### config.mk
export PLATFORM = ihp-sg13g2
export DESIGN_NAME = smm_stream_adapter
export DESIGN_NICKNAME = d
export VERILOG_FILES = /design/src/rtl/smm_stream_adapter.sv
export SDC_FILE = /design/constraint.sdc
export NUM_CORES = 1
export LEC_CHECK = 0
export ABC_CLOCK_PERIOD_IN_PS = 10000
export BUFFER_PORTS_ARGS = -buffer_cell sg13g2_buf_2
export CAP_MARGIN = 10
export CORE_UTILIZATION = 40
export DETAILED_ROUTE_END_ITERATION = 10
export PLACE_DENSITY = 0.67
export REMOVE_ABC_BUFFERS = 1
export SLEW_MARGIN = 20
export SYNTH_ARGS = -nofsm -noshare
export SYNTH_HDL_FRONTEND = slang
export SYNTH_SLANG_ARGS = --single-unit
### constraint.sdc
create_clock -name clk -period 10 [get_ports clk]
set_clock_uncertainty 0.1 [all_clocks]
set_input_delay 2 -clock clk [delete_from_list [all_inputs] [get_ports clk]]
set_output_delay 2 -clock clk [all_outputs]
set_load 0.03 [all_outputs]
### src/rtl/smm_stream_adapter.sv
// ============================================================================
// smm_stream_adapter
//
// Streaming front/back end for the Strassen 2x2 matrix multiply core (SMM0).
//
// Matrix elements arrive one per beat on a valid/ready input stream in the
// order A00, A01, A10, A11, B00, B01, B10, B11. They are packed into the
// core's A and B words, block k at bits [k*BLOCKSIZE +: BLOCKSIZE]. Once the
// eighth element is in, the adapter holds A and B stable while the core
// computes, captures the packed C word, and serialises it on a valid/ready
// output stream as C00, C01, C10, C11. m_last marks the C11 beat.
//
// Optional feature (compile-time macro SMM_TILE_COUNT_EN):
//   defined   : tile_count counts completed tiles and wraps at 2^32.
//   undefined : no counter is built and tile_count is tied to zero.
//
// Parameters:
//   DATAWIDTH   : packed width of the A, B and C words (4 blocks)
//   BLOCKSIZE   : width of one matrix element
//   MUL_LATENCY : clock edges from A_out/B_out stable to C_in valid (1..15)
//
// Ports:
//   clk        : clock, rising edge
//   rst        : asynchronous active-high reset
//   s_valid    : input element valid
//   s_ready    : adapter accepts an input element (high only in LOAD)
//   s_data     : input element
//   A_out      : packed A word to the core
//   B_out      : packed B word to the core
//   C_in       : packed C word from the core, C00 in the top block
//   m_valid    : output element valid
//   m_ready    : downstream accepts an output element
//   m_data     : output element
//   m_last     : high on the final (C11) output beat of a tile
//   busy       : high whenever the adapter is not in LOAD
//   tile_count : number of completed tiles
// ============================================================================
module smm_stream_adapter #(
    parameter int DATAWIDTH   = 128,
    parameter int BLOCKSIZE   = 32,
    parameter int MUL_LATENCY = 1
) (
    input  logic                 clk,
    input  logic                 rst,
    input  logic                 s_valid,
    output logic                 s_ready,
    input  logic [BLOCKSIZE-1:0] s_data,
    output logic [DATAWIDTH-1:0] A_out,
    output logic [DATAWIDTH-1:0] B_out,
    input  logic [DATAWIDTH-1:0] C_in,
    output logic                 m_valid,
    input  logic                 m_ready,
    output logic [BLOCKSIZE-1:0] m_data,
    output logic                 m_last,
    output logic                 busy,
    output logic [31:0]          tile_count
);

    typedef enum logic [1:0] {
        LOAD  = 2'd0,
        WAIT  = 2'd1,
        DRAIN = 2'd2
    } state_t;

    localparam logic [3:0] LATENCY = 4'(MUL_LATENCY);

    state_t                 state;
    logic [2:0]             beat_cnt;
    logic [3:0]             wait_cnt;
    logic [1:0]             out_idx;
    logic [DATAWIDTH-1:0]   result;

    // Output element idx of a packed C word. C00 lives in the top block and
    // C11 in the bottom block, the reverse of how A and B are packed.
    function automatic logic [BLOCKSIZE-1:0] c_block(
        input logic [DATAWIDTH-1:0] c,
        input logic [1:0]           idx
    );
        c_block = c[(3 - int'(idx)) * BLOCKSIZE +: BLOCKSIZE];
    endfunction

    // Main controller. Every output is registered here so the streams see
    // clean, glitch-free handshake signals.
    //
    // LOAD  : each accepted beat is written straight into its block of A_out
    //         (beats 0..3) or B_out (beats 4..7). The word registers are not
    //         cleared between tiles, so they hold the previous tile until the
    //         new beats overwrite them.
    // WAIT  : wait_cnt starts at 0 on the edge that accepted beat 7 and is
    //         compared before it increments, so C_in is captured on the edge
    //         MUL_LATENCY+1 edges after that accept. That gives the core its
    //         full latency measured from the first edge at which A/B are
    //         complete.
    // DRAIN : result holds the captured C word so the core is free to
    //         change C_in; m_data/m_last only move on an accepted beat,
    //         which keeps them stable under backpressure.
    always_ff @(posedge clk or posedge rst) begin
        if (rst) begin
            state    <= LOAD;
            beat_cnt <= '0;
            wait_cnt <= '0;
            out_idx  <= '0;
            result   <= '0;
            A_out    <= '0;
            B_out    <= '0;
            s_ready  <= 1'b1;
            m_valid  <= 1'b0;
            m_data   <= '0;
            m_last   <= 1'b0;
            busy     <= 1'b0;
        end else begin
            case (state)
                LOAD: begin
                    if (s_valid && s_ready) begin
                        if (beat_cnt[2] == 1'b0) begin
                            A_out[int'(beat_cnt[1:0]) * BLOCKSIZE +: BLOCKSIZE] <= s_data;
                        end else begin
                            B_out[int'(beat_cnt[1:0]) * BLOCKSIZE +: BLOCKSIZE] <= s_data;
                        end
                        beat_cnt <= beat_cnt + 3'd1;
                        if (beat_cnt == 3'd7) begin
                            state    <= WAIT;
                            wait_cnt <= '0;
                            s_ready  <= 1'b0;
                            busy     <= 1'b1;
                        end
                    end
                end

                WAIT: begin
                    wait_cnt <= wait_cnt + 4'd1;
                    if (wait_cnt == LATENCY) begin
                        result  <= C_in;
                        m_data  <= c_block(C_in, 2'd0);
                        m_last  <= 1'b0;
                        m_valid <= 1'b1;
                        out_idx <= '0;
                        state   <= DRAIN;
                    end
                end

                DRAIN: begin
                    if (m_valid && m_ready) begin
                        if (out_idx == 2'd3) begin
                            state    <= LOAD;
                            m_valid  <= 1'b0;
                            m_last   <= 1'b0;
                            s_ready  <= 1'b1;
                            busy     <= 1'b0;
                            beat_cnt <= '0;
                        end else begin
                            out_idx <= out_idx + 2'd1;
                            m_data  <= c_block(result, out_idx + 2'd1);
                            m_last  <= (out_idx == 2'd2);
                        end
                    end
                end

                default: begin
                    state   <= LOAD;
                    s_ready <= 1'b1;
                    m_valid <= 1'b0;
                    m_last  <= 1'b0;
                    busy    <= 1'b0;
                end
            endcase
        end
    end

`ifdef SMM_TILE_COUNT_EN
    logic tile_done;

    // A tile is complete on the edge that accepts its C11 beat.
    assign tile_done = (state == DRAIN) && m_valid && m_ready && (out_idx == 2'd3);

    // Completed-tile counter. It wraps naturally from 0xFFFFFFFF to 0.
    always_ff @(posedge clk or posedge rst) begin
        if (rst) begin
            tile_count <= '0;
        end else if (tile_done) begin
            tile_count <= tile_count + 32'd1;
        end
    end
`else
    // Counter not built; the port is kept so the interface never changes.
    assign tile_count = '0;
`endif

endmodule

==> impl_metrics.yaml, run 1 <==
critical_path:
  crit_path_max_incr_delay_ps: 890
  critPathRequiredTime_ps: 10060
  critical_path_class: "in -> reg"
  startpoint_type: "input pin"
  arrival_ps: 4000
  path_delay_family: "simple AND/OR/NAND/NOR gates"
  critPathMaxFanout: 8
  cp_common_cell: "buf_1"
  cpMaxStageDelayCell: "nor4_1"
  cp_cell_sequence: "buf_2, nand2b_1, nor4_1, buf_1, buf_1, mux2_1"
  cp_num_buf_inv: 3
  crit_path_end_kind: "flop"
sta:
  period_needed_ps: 3940
  clock.fmax_mhz: 254
  setup_tns_ps: 0
  setup_viol: 0
  worst_slack_ps: 6060
  slew-limit-headroom_pct: 57.4
  rsz0062_at_grt: "false"
  finalHoldViolations: 0
  hold_ws_ps: 199
  worst-slew-pin-transition_ps: 1070
  drv_slew: 0
  drv_fanout: 0
  finalCritPeriodShare_pct: 39.4
placement:
  post-place-ws_ps: 5750
  io_buffers: 455
  place.gp.congestion: 0.585
  dp_hpwl_um: 58100
cells_and_area:
  final_cell_mix: "buf_2 (455), dfrbpq_1 (431), mux2_1 (384), buf_1 (163), buf_16 (65)"
  syn2layout_area_growth_pct: 21.9
  num-nets-final: 1946
  drive_above_1_share_pct: 29.6
  nFillCells: 4284
  num_antenna_cells: 0
  final_core_util_pct: 49.2
  final_common_cell: "buf_2"
floorplan:
  ios: 488
  rows: 75
  initial_core_util_pct: 40.3
  die_h_um: 320
  core_region_area_sq_mm: 0.0808
  dieArea_sq_mm: 0.103
  dieWidth_um: 320
  nWellTaps: 0
routing:
  via_per_inst: 6.30
  wl_per_cell_um: 40.8
  drtIter0Drc: 432
  vias: 11200
  routed_wirelength_um: 72800
  ant_nets: 0
  firstDrtPassIters: 4
  drcViolationCount: 0
cts:
  clkSinkCount: 431
  postCtsHoldBufs: 0
  clock_latency_ps: 280
  htree_levels: 3
  cts_buffer_depth: 3
  cts_tree: "done"
  cts_made_buffers: 63
  ctsResizeCount: 0
  post_cts.repair.setup_buffers: 0
  root_buffer: "buf_16"
  clk_pin_slew_ps: 20
global_routing:
  grt_usage_pct: 8.99
  antenna_found_initial: 0
  overflow: 0
  grt_pass1_wl_um: 105000
  grt_max_degree: 9
  grt_pass1_vias: 12700
pwr:
  peakVddDrop_uv: 3940
  p_leak_nw: 2900
  p_per_area_mw_per_mm2: 185
run_status:
  status: "finished, final reports clean"
logic_synthesis:
  synth_top_flop_cell: "dfrbpq_1"
  yosysSeqAreaShare_pct: 64.8
  yosys_warnings: 1
  synth_area_sq_mm: 0.0326
  syn_inst: 1214
  synthDominantCellAreaShare_pct: 64.8
  yosysUniqueCellTypes: 29
  yosysTopAreaCell: "dfrbpq_1"
  syn_avg_cell_area_sq_um: 26.8
  synthTopCellsByArea: "dfrbpq_1 (65%), mux2_1 (21%), mux4_1 (3.7%)"
  synth_seq_cells: 431
run:
  maxCapViolCount: 0
worst_hold_path:
  hold_class: "reg -> reg"
-- worst reg2reg max path: stages, from the launching register on --
cell	delay (ps)
dfrbpq_1	190
buf_1	160
buf_1	150
nor2b_1	310
nand4_1	400
buf_1	210
buf_1	160
buf_1	180
buf_1	190
buf_1	180
a22oi_1	110
a22oi_1	80
-- worst paths after layout --
kind / from / to / slack (ps) / cells past startpoint
worst max-delay path: s_valid / B_out[96] / 6060 / 6
worst min-delay path: m_data[14] / m_data[14] / 200 / 2
worst max register to register: state[0] / m_data[22] / 7450 / 11
worst min register to register: m_data[14] / m_data[14] / 200 / 2
max in group asynchronous: rst / B_out[55] / 6350 / 8
min in group asynchronous: rst / A_out[123] / 1990 / 2
-- where the power goes --
group,internal (mW),switching (mW)
registers,3.48,0.359
logic,0.963,1.10
clock network,0.944,0.495
total,5.39,1.96
-- state kept, by name, indices dropped and copies added (netlist names) --
| register | cells |
|---|---|
| busy | 1 |
| state | 2 |
| beat_cnt | 3 |
| B_out | 128 |
| m_data | 32 |
| out_idx | 2 |
| A_out | 128 |
| s_ready | 1 |
| result | 128 |
| m_last | 1 |
| m_valid | 1 |
| wait_cnt | 4 |
-- routing by layer --
| metal | routed length, um | GRT usage, % | vias to the layer above |
|---|---|---|---|
| Metal4 | 880 | 0 | 0 |
| Metal3 | 38800 | 17.1 | 124 |
| Metal5 | 0 | 0 | - |
| Metal1 | - | - | 5739 |
| Metal2 | 33100 | 18.9 | 5363 |
-- layout make-up --
| class | instances | area [sq um] | area share, % |
|---|---|---|---|
| clock buffer | 65 | 2950 | 7.42 |
| tie | 32 | 232 | 0.584 |
| clock inverter | 1 | 5.44 | 0.0137 |
| timing repair buffer | 618 | 5310 | 13.4 |
| sequential | 431 | 21100 | 53.1 |
| inverter | 42 | 229 | 0.575 |
| multi-input combinational | 594 | 9900 | 24.9 |
-- cells by family (layout without fill, tap and decap cells) --
group           after synthesis  after routing  synth area share [%]
mux                         416            416                  25.1
flops                       431            431                  64.8
simple gates                 89             89                  2.40
other cells                   1             32                0.0223
compound gates               89             89                  2.84
buf+inv                     188            726                  4.84
-- synthesized netlist by cell type, types with 2 or more instances --
master      n
and2_1      3
a21oi_1     6
nor3_1      4
buf_8       7
nor2b_1     4
buf_4      15
nand4_1     4
nand2_1    42
nand3_1     6
o21ai_1    18
buf_2      36
nor3_2      2
nor4_1      4
buf_1      88
mux2_1    384
nor2_1      2
nor2_2      5
inv_1      42
mux4_1     32
a22oi_1    64
nand2b_1    8
dfrbpq_1  431
-- through the flow --
step / instance area [sq um] / instances / total power [mW]
floorplan: 31500 / 1099 / 5.33
global placement: 36800 / 1717 / 5.90
detailed placement: 36800 / 1717 / 5.93
CTS: 39700 / 1783 / 7.37
global route: 39700 / 1783 / 7.62
finish: 39700 / 1783 / 7.35
Power figures use the tool's default switching activity.
==> run 2: changes to the inputs <==
--- a/config.mk
+++ b/config.mk
@@ -5,12 +5,13 @@
 export SDC_FILE = /design/constraint.sdc
 export NUM_CORES = 1
 export LEC_CHECK = 0
-export ABC_CLOCK_PERIOD_IN_PS = 10000
+export ABC_AREA = 1
+export ABC_CLOCK_PERIOD_IN_PS = 3210
 export BUFFER_PORTS_ARGS = -buffer_cell sg13g2_buf_2
 export CAP_MARGIN = 10
 export CORE_UTILIZATION = 40
 export DETAILED_ROUTE_END_ITERATION = 10
-export PLACE_DENSITY = 0.67
+export PLACE_DENSITY = 0.66
 export REMOVE_ABC_BUFFERS = 1
 export SLEW_MARGIN = 20
 export SYNTH_ARGS = -nofsm -noshare
==> constraint.sdc (replaced) <==
create_clock -name clk -period 3.21 [get_ports clk]
set_clock_uncertainty 0.1 [all_clocks]
set_input_delay 0.642 -clock clk [delete_from_list [all_inputs] [get_ports clk]]
set_output_delay 0.642 -clock clk [all_outputs]
set_load 0.03 [all_outputs]
==> impl_metrics.yaml, run 2 <==
run_status:
  status: "finished, final reports clean"
critical_path:
  cp_cell_sequence: "buf_2, inv_1, nor3_2, buf_1, nand3_1, buf_1, buf_1, buf_1, o21ai_1"
  startpoint_type: "input pin"
  r2r_end: "result[53]"
  r2r_cells: 8
  critPathRequiredTime_ps: 3260
  cp_common_cell: "buf_1"
  arrival_ps: 2040
  critical_path_class: "in -> reg"
  crit_path_max_incr_delay_ps: 270
  crit_path_end_kind: "flop"
  r2r_slack_ps: 1310
  cpMaxStageDelayCell: "nand3_1"
  critPathMaxFanout: 8
  startpoint: "s_valid"
  r2r_start: "state[0]"
routing:
  drtIter0Drc: 619
  via_per_inst: 5.93
  drcViolationCount: 0
  wl_per_cell_um: 33.8
  firstDrtPassIters: 4
  ant_nets: 0
  vias: 13900
  routed_wirelength_um: 79500
global_routing:
  grt_usage_pct: 9.65
  grt_pass1_vias: 14600
  overflow: 0
  antenna_found_initial: 0
  grt_max_degree: 9
  grt_pass1_wl_um: 115000
logic_synthesis:
  synthDominantCellAreaShare_pct: 64.1
  yosysTopAreaCell: "dfrbpq_1"
  yosysSeqAreaShare_pct: 64.1
  synth_seq_cells: 431
  synth_area_sq_mm: 0.0330
  synthTopCellsByArea: "dfrbpq_1 (64%), nand2_1 (11%), o21ai_1 (7.9%)"
  syn_avg_cell_area_sq_um: 19.3
  syn_inst: 1708
  synth_common_cells: "nand2_1 (478), dfrbpq_1 (431), o21ai_1 (286)"
  synth_most_common_cell: "nand2_1"
  synth_top_flop_cell: "dfrbpq_1"
  yosysUniqueCellTypes: 26
  yosys_warnings: 1
cells_and_area:
  final_common_cell: "nand2_1"
  syn2layout_area_growth_pct: 22.3
  drive_above_1_share_pct: 23.3
  nFillCells: 4524
  register_area_sq_mm: 0.0211
  num_antenna_cells: 0
  final_cell_mix: "nand2_1 (478), buf_2 (464), dfrbpq_1 (431), o21ai_1 (286), buf_1 (217)"
  num-nets-final: 2512
  final_core_util_pct: 49.6
  largestRegisters: "A_out x128, B_out x128, result x128"
  instances_no_fill: 2349
  multi_input_area_sq_mm: 0.00982
pwr:
  p_per_area_mw_per_mm2: 557
  p_leak_nw: 2840
  peakVddDrop_uv: 18700
sta:
  setup_viol: 0
  clock.fmax_mhz: 502
  slew-limit-headroom_pct: 86.4
  rsz0062_at_grt: "false"
  worst_slack_ps: 1220
  drv_fanout: 0
  worst-slew-pin-transition_ps: 340
  period_needed_ps: 1990
  finalCritPeriodShare_pct: 62.1
  finalHoldViolations: 0
  drv_slew: 0
floorplan:
  core_region_area_sq_mm: 0.0812
  rows: 75
  nWellTaps: 0
  dieArea_sq_mm: 0.104
  initial_core_util_pct: 40.6
  die_h_um: 322
  dieWidth_um: 322
  ios: 488
placement:
  dp_hpwl_um: 64100
  io_buffers: 455
  dp_cells: 2283
  place.gp.congestion: 0.588
  post-place-ws_ps: 920
worst_hold_path:
  min_from: "A_out[7]"
  hold_class: "reg -> reg"
  min_to: "A_out[7]"
  hold_depth: 2
cts:
  post_cts.repair.setup_buffers: 0
  clkSinkCount: 431
  cts_made_buffers: 63
  clk_pin_slew_ps: 20
  postCtsHoldBufs: 0
  cts_tree: "done"
  htree_levels: 3
  clock_latency_ps: 280
  cts_buffer_depth: 3
  ctsResizeCount: 0
  root_buffer: "buf_16"
run:
  maxCapViolCount: 0
run 2: changes by cell type after synthesis, moves of 17 or more:
cell and delta:
nand2_1 +436, mux2_1 -275, o21ai_1 +268, nand3_1 +61
a22oi_1 -51, buf_4 +49, buf_1 -43, mux4_1 -32
a21oi_1 +28, inv_1 +24, nor2_1 +24, nor2b_1 +17
run 2: final cells by class:
cell class	count	area share (%)
sequential	431	52.4
multi-input combinational	1067	24.4
timing repair buffer	682	14.4
clock buffer	65	7.31
inverter	71	0.990
tie	32	0.576
clock inverter	1	0.0135
run 2: cells by family (layout without fill, tap and decap cells):
kind of cell | Yosys count | count (layout) | synth area share [%]
and+or+nand+nor | 622 | 622 | 14.4
xor gates and xnor gates | 1 | 1 | 0.0440
DFF | 431 | 431 | 64.1
other | 1 | 32 | 0.0220
buffers and inverters | 209 | 819 | 6.13
muxes | 109 | 109 | 6.00
AOI/OAI and AO/OA | 335 | 335 | 9.32
run 2: through the flow:
stage	setup TNS [ps]	hold WS, ps	cell area [sq um]	power (mW)
3_3_place_gp	0	178	37400	17.9
2_1_floorplan	-2238750	168	31600	15.7
4_1_cts	0	189	40300	22.5
3_5_place_dp	0	181	37400	18.0
5_1_grt	0	202	40300	23.4
6_report	0	188	40300	22.5
run 2: worst max-delay path by stage:
stage                            to  slack [ps]  depth (start not counted)
final                     B_out[86]        1220                          9
after global routing      B_out[95]        1040                          9
after CTS                 B_out[86]        1220                          9
after detailed placement  B_out[86]         920                          9
after global placement    B_out[30]         980                         10
after floorplan            A_out[0]       -4990                          1
run 2: routing by layer:
metal / vias up / GRT usage [%] / wire length [um]
Metal5: - / 0 / 0
Metal2: 6551 / 20.0 / 36100
Metal4: 0 / 0.0369 / 1100
Metal1: 7205 / - / -
Metal3: 168 / 18.5 / 42400
run 2: worst max-delay path, delay by kind of cell:
kind,cells,cell delay (ps)
AOI/OAI and AO/OA,1,90
and+or+nand+nor,2,430
buffers and inverters,6,890
run 2: report_power, final:
group / internal [mW] / switching [mW]
logic: 2.19 / 3.90
registers: 10.8 / 1.12
clock network: 2.94 / 1.54
==> run 3: changes to the inputs <==
--- a/config.mk
+++ b/config.mk
@@ -6,7 +6,7 @@
 export NUM_CORES = 1
 export LEC_CHECK = 0
 export ABC_AREA = 1
-export ABC_CLOCK_PERIOD_IN_PS = 3210
+export ABC_CLOCK_PERIOD_IN_PS = 1700
 export BUFFER_PORTS_ARGS = -buffer_cell sg13g2_buf_2
 export CAP_MARGIN = 10
 export CORE_UTILIZATION = 40
==> constraint.sdc (replaced) <==
create_clock -name clk -period 1.7 [get_ports clk]
set_clock_uncertainty 0.1 [all_clocks]
set_input_delay 0.34 -clock clk [delete_from_list [all_inputs] [get_ports clk]]
set_output_delay 0.34 -clock clk [all_outputs]
set_load 0.03 [all_outputs]
==> impl_metrics.yaml, run 3 (same netlist as run 2, synthesis figures left out) <==
critical_path:
  critical_path_class: "reg -> reg"
  critPathMaxFanout: 8
  r2r_slack_ps: 180
  critPathRequiredTime_ps: 1740
  startpoint_type: "flop"
  arrival_ps: 1560
  r2r_end: "A_out[121]"
  r2r_start: "state[1]"
  r2r_cells: 8
  crit_path_end_kind: "flop"
sta:
  worst-slew-pin-transition_ps: 421
  period_needed_ps: 1520
  setup_viol: 0
  finalHoldViolations: 0
  drv_fanout: 0
  finalCritPeriodShare_pct: 89.3
  worst_slack_ps: 182
  drv_slew: 0
  rsz0062_at_grt: "false"
  slew-limit-headroom_pct: 83.2
  clock.fmax_mhz: 659
cells_and_area:
  final_core_util_pct: 50.7
  largestRegisters: "A_out x128, B_out x128, result x128"
  register_area_sq_mm: 0.0211
  postLayoutCellArea_sq_mm: 0.0412
  drive_above_1_share_pct: 26.0
  final_common_cell: "buf_2"
  nFillCells: 4413
  final_cell_mix: "buf_2 (497), nand2_1 (478), dfrbpq_1 (431), o21ai_1 (286), buf_1 (183)"
  instances_no_fill: 2390
  num_antenna_cells: 0
  multi_input_area_sq_mm: 0.00982
  num-nets-final: 2553
  syn2layout_area_growth_pct: 25.0
global_routing:
  grt_pass1_vias: 14800
  grt_pass1_wl_um: 116000
  grt_util_metal3_pct: 18.3
  top_usage_layer: "Metal2"
  overflow: 0
  grt_max_degree: 9
  grt_usage_pct: 9.73
  grtUsagemetal4_pct: 0.00821
  grt_use_metal2_pct: 20.7
  antenna_found_initial: 0
cts:
  clkSinkCount: 431
  ctsResizeCount: 0
  cts_made_buffers: 63
  clk_pin_slew_ps: 20
  postCtsHoldBufs: 0
  clock_latency_ps: 280
  cts_buffer_depth: 3
  cts_tree: "done"
  post_cts.repair.setup_buffers: 0
  root_buffer: "buf_16"
  htree_levels: 3
floorplan:
  dieWidth_um: 322
  ios: 488
  die_h_um: 322
  dieArea_sq_mm: 0.104
  nWellTaps: 0
  rows: 75
  core_region_area_sq_mm: 0.0812
  initial_core_util_pct: 40.6
placement:
  dp_hpwl_um: 64400
  dp_cells: 2324
  io_buffers: 455
  post-place-ws_ps: 91.2
  dpl-instance-area_sq_mm: 0.0383
  place.gp.congestion: 0.585
routing:
  vias: 14300
  wl_per_cell_um: 33.5
  drcViolationCount: 0
  ant_nets: 0
  via_per_inst: 5.98
  routed_wirelength_um: 80100
  firstDrtPassIters: 4
  drtIter0Drc: 731
pwr:
  p_per_area_mw_per_mm2: 1040
  power_mw: 42.8
  p_leak_nw: 2820
  peakVddDrop_uv: 36900
run_status:
  status: "finished, final reports clean"
run:
  maxCapViolCount: 0
worst_hold_path:
  hold_depth: 2
  hold_class: "in -> reg"
  min_to: "result[56]"
  min_from: "C_in[56]"
==> run 3: report_power, final <==
part	switching [mW]	internal, mW
logic	7.44	4.37
registers	2.11	20.4
clock network	2.92	5.55
==> run 3: worst max path at each step <==
stage / from / to / slack (ps) / cells past startpoint
finish: state[1] / A_out[121] / 180 / 8
global route: state[1] / A_out[61] / 30 / 8
CTS: state[0] / result[37] / 180 / 7
detailed placement: s_valid / A_out[104] / 90 / 9
global placement: s_valid / B_out[77] / 120 / 7
floorplan: rst / A_out[0] / -6190 / 1
==> run 3: cell type report <==
cell class,instances,area share [%]
Sequential cell,431,51.2
Multi-Input combinational cell,1067,23.8
Timing Repair Buffer,723,16.2
Clock buffer,65,7.15
Inverter,71,0.969
Tie cell,32,0.564
Clock inverter,1,0.0132
==> run 3: metrics by stage <==
step                hold slack, ps  TNS (ps)
detailed placement             180         0
global route                   115         0
CTS                            117         0
global placement               177         0
finish                         149         0
floorplan                      168  -3113200
==> run 3: critical path, cell delays in order, from the launching register on <==
cell and delay (ps):
dfrbpq_1 230, nor2_2 120, inv_2 60, nor3_2 230
nand3_1 180, buf_4 120, buf_2 110, buf_1 110
o21ai_1 110
==> run 3: layer usage <==
metal	part of all wire, %	routed length (um)	up-vias
Metal5	0.019	15	-
Metal4	1.8	1410	2
Metal3	53	42200	227
Metal2	46	36500	6760
Metal1	-	-	7303
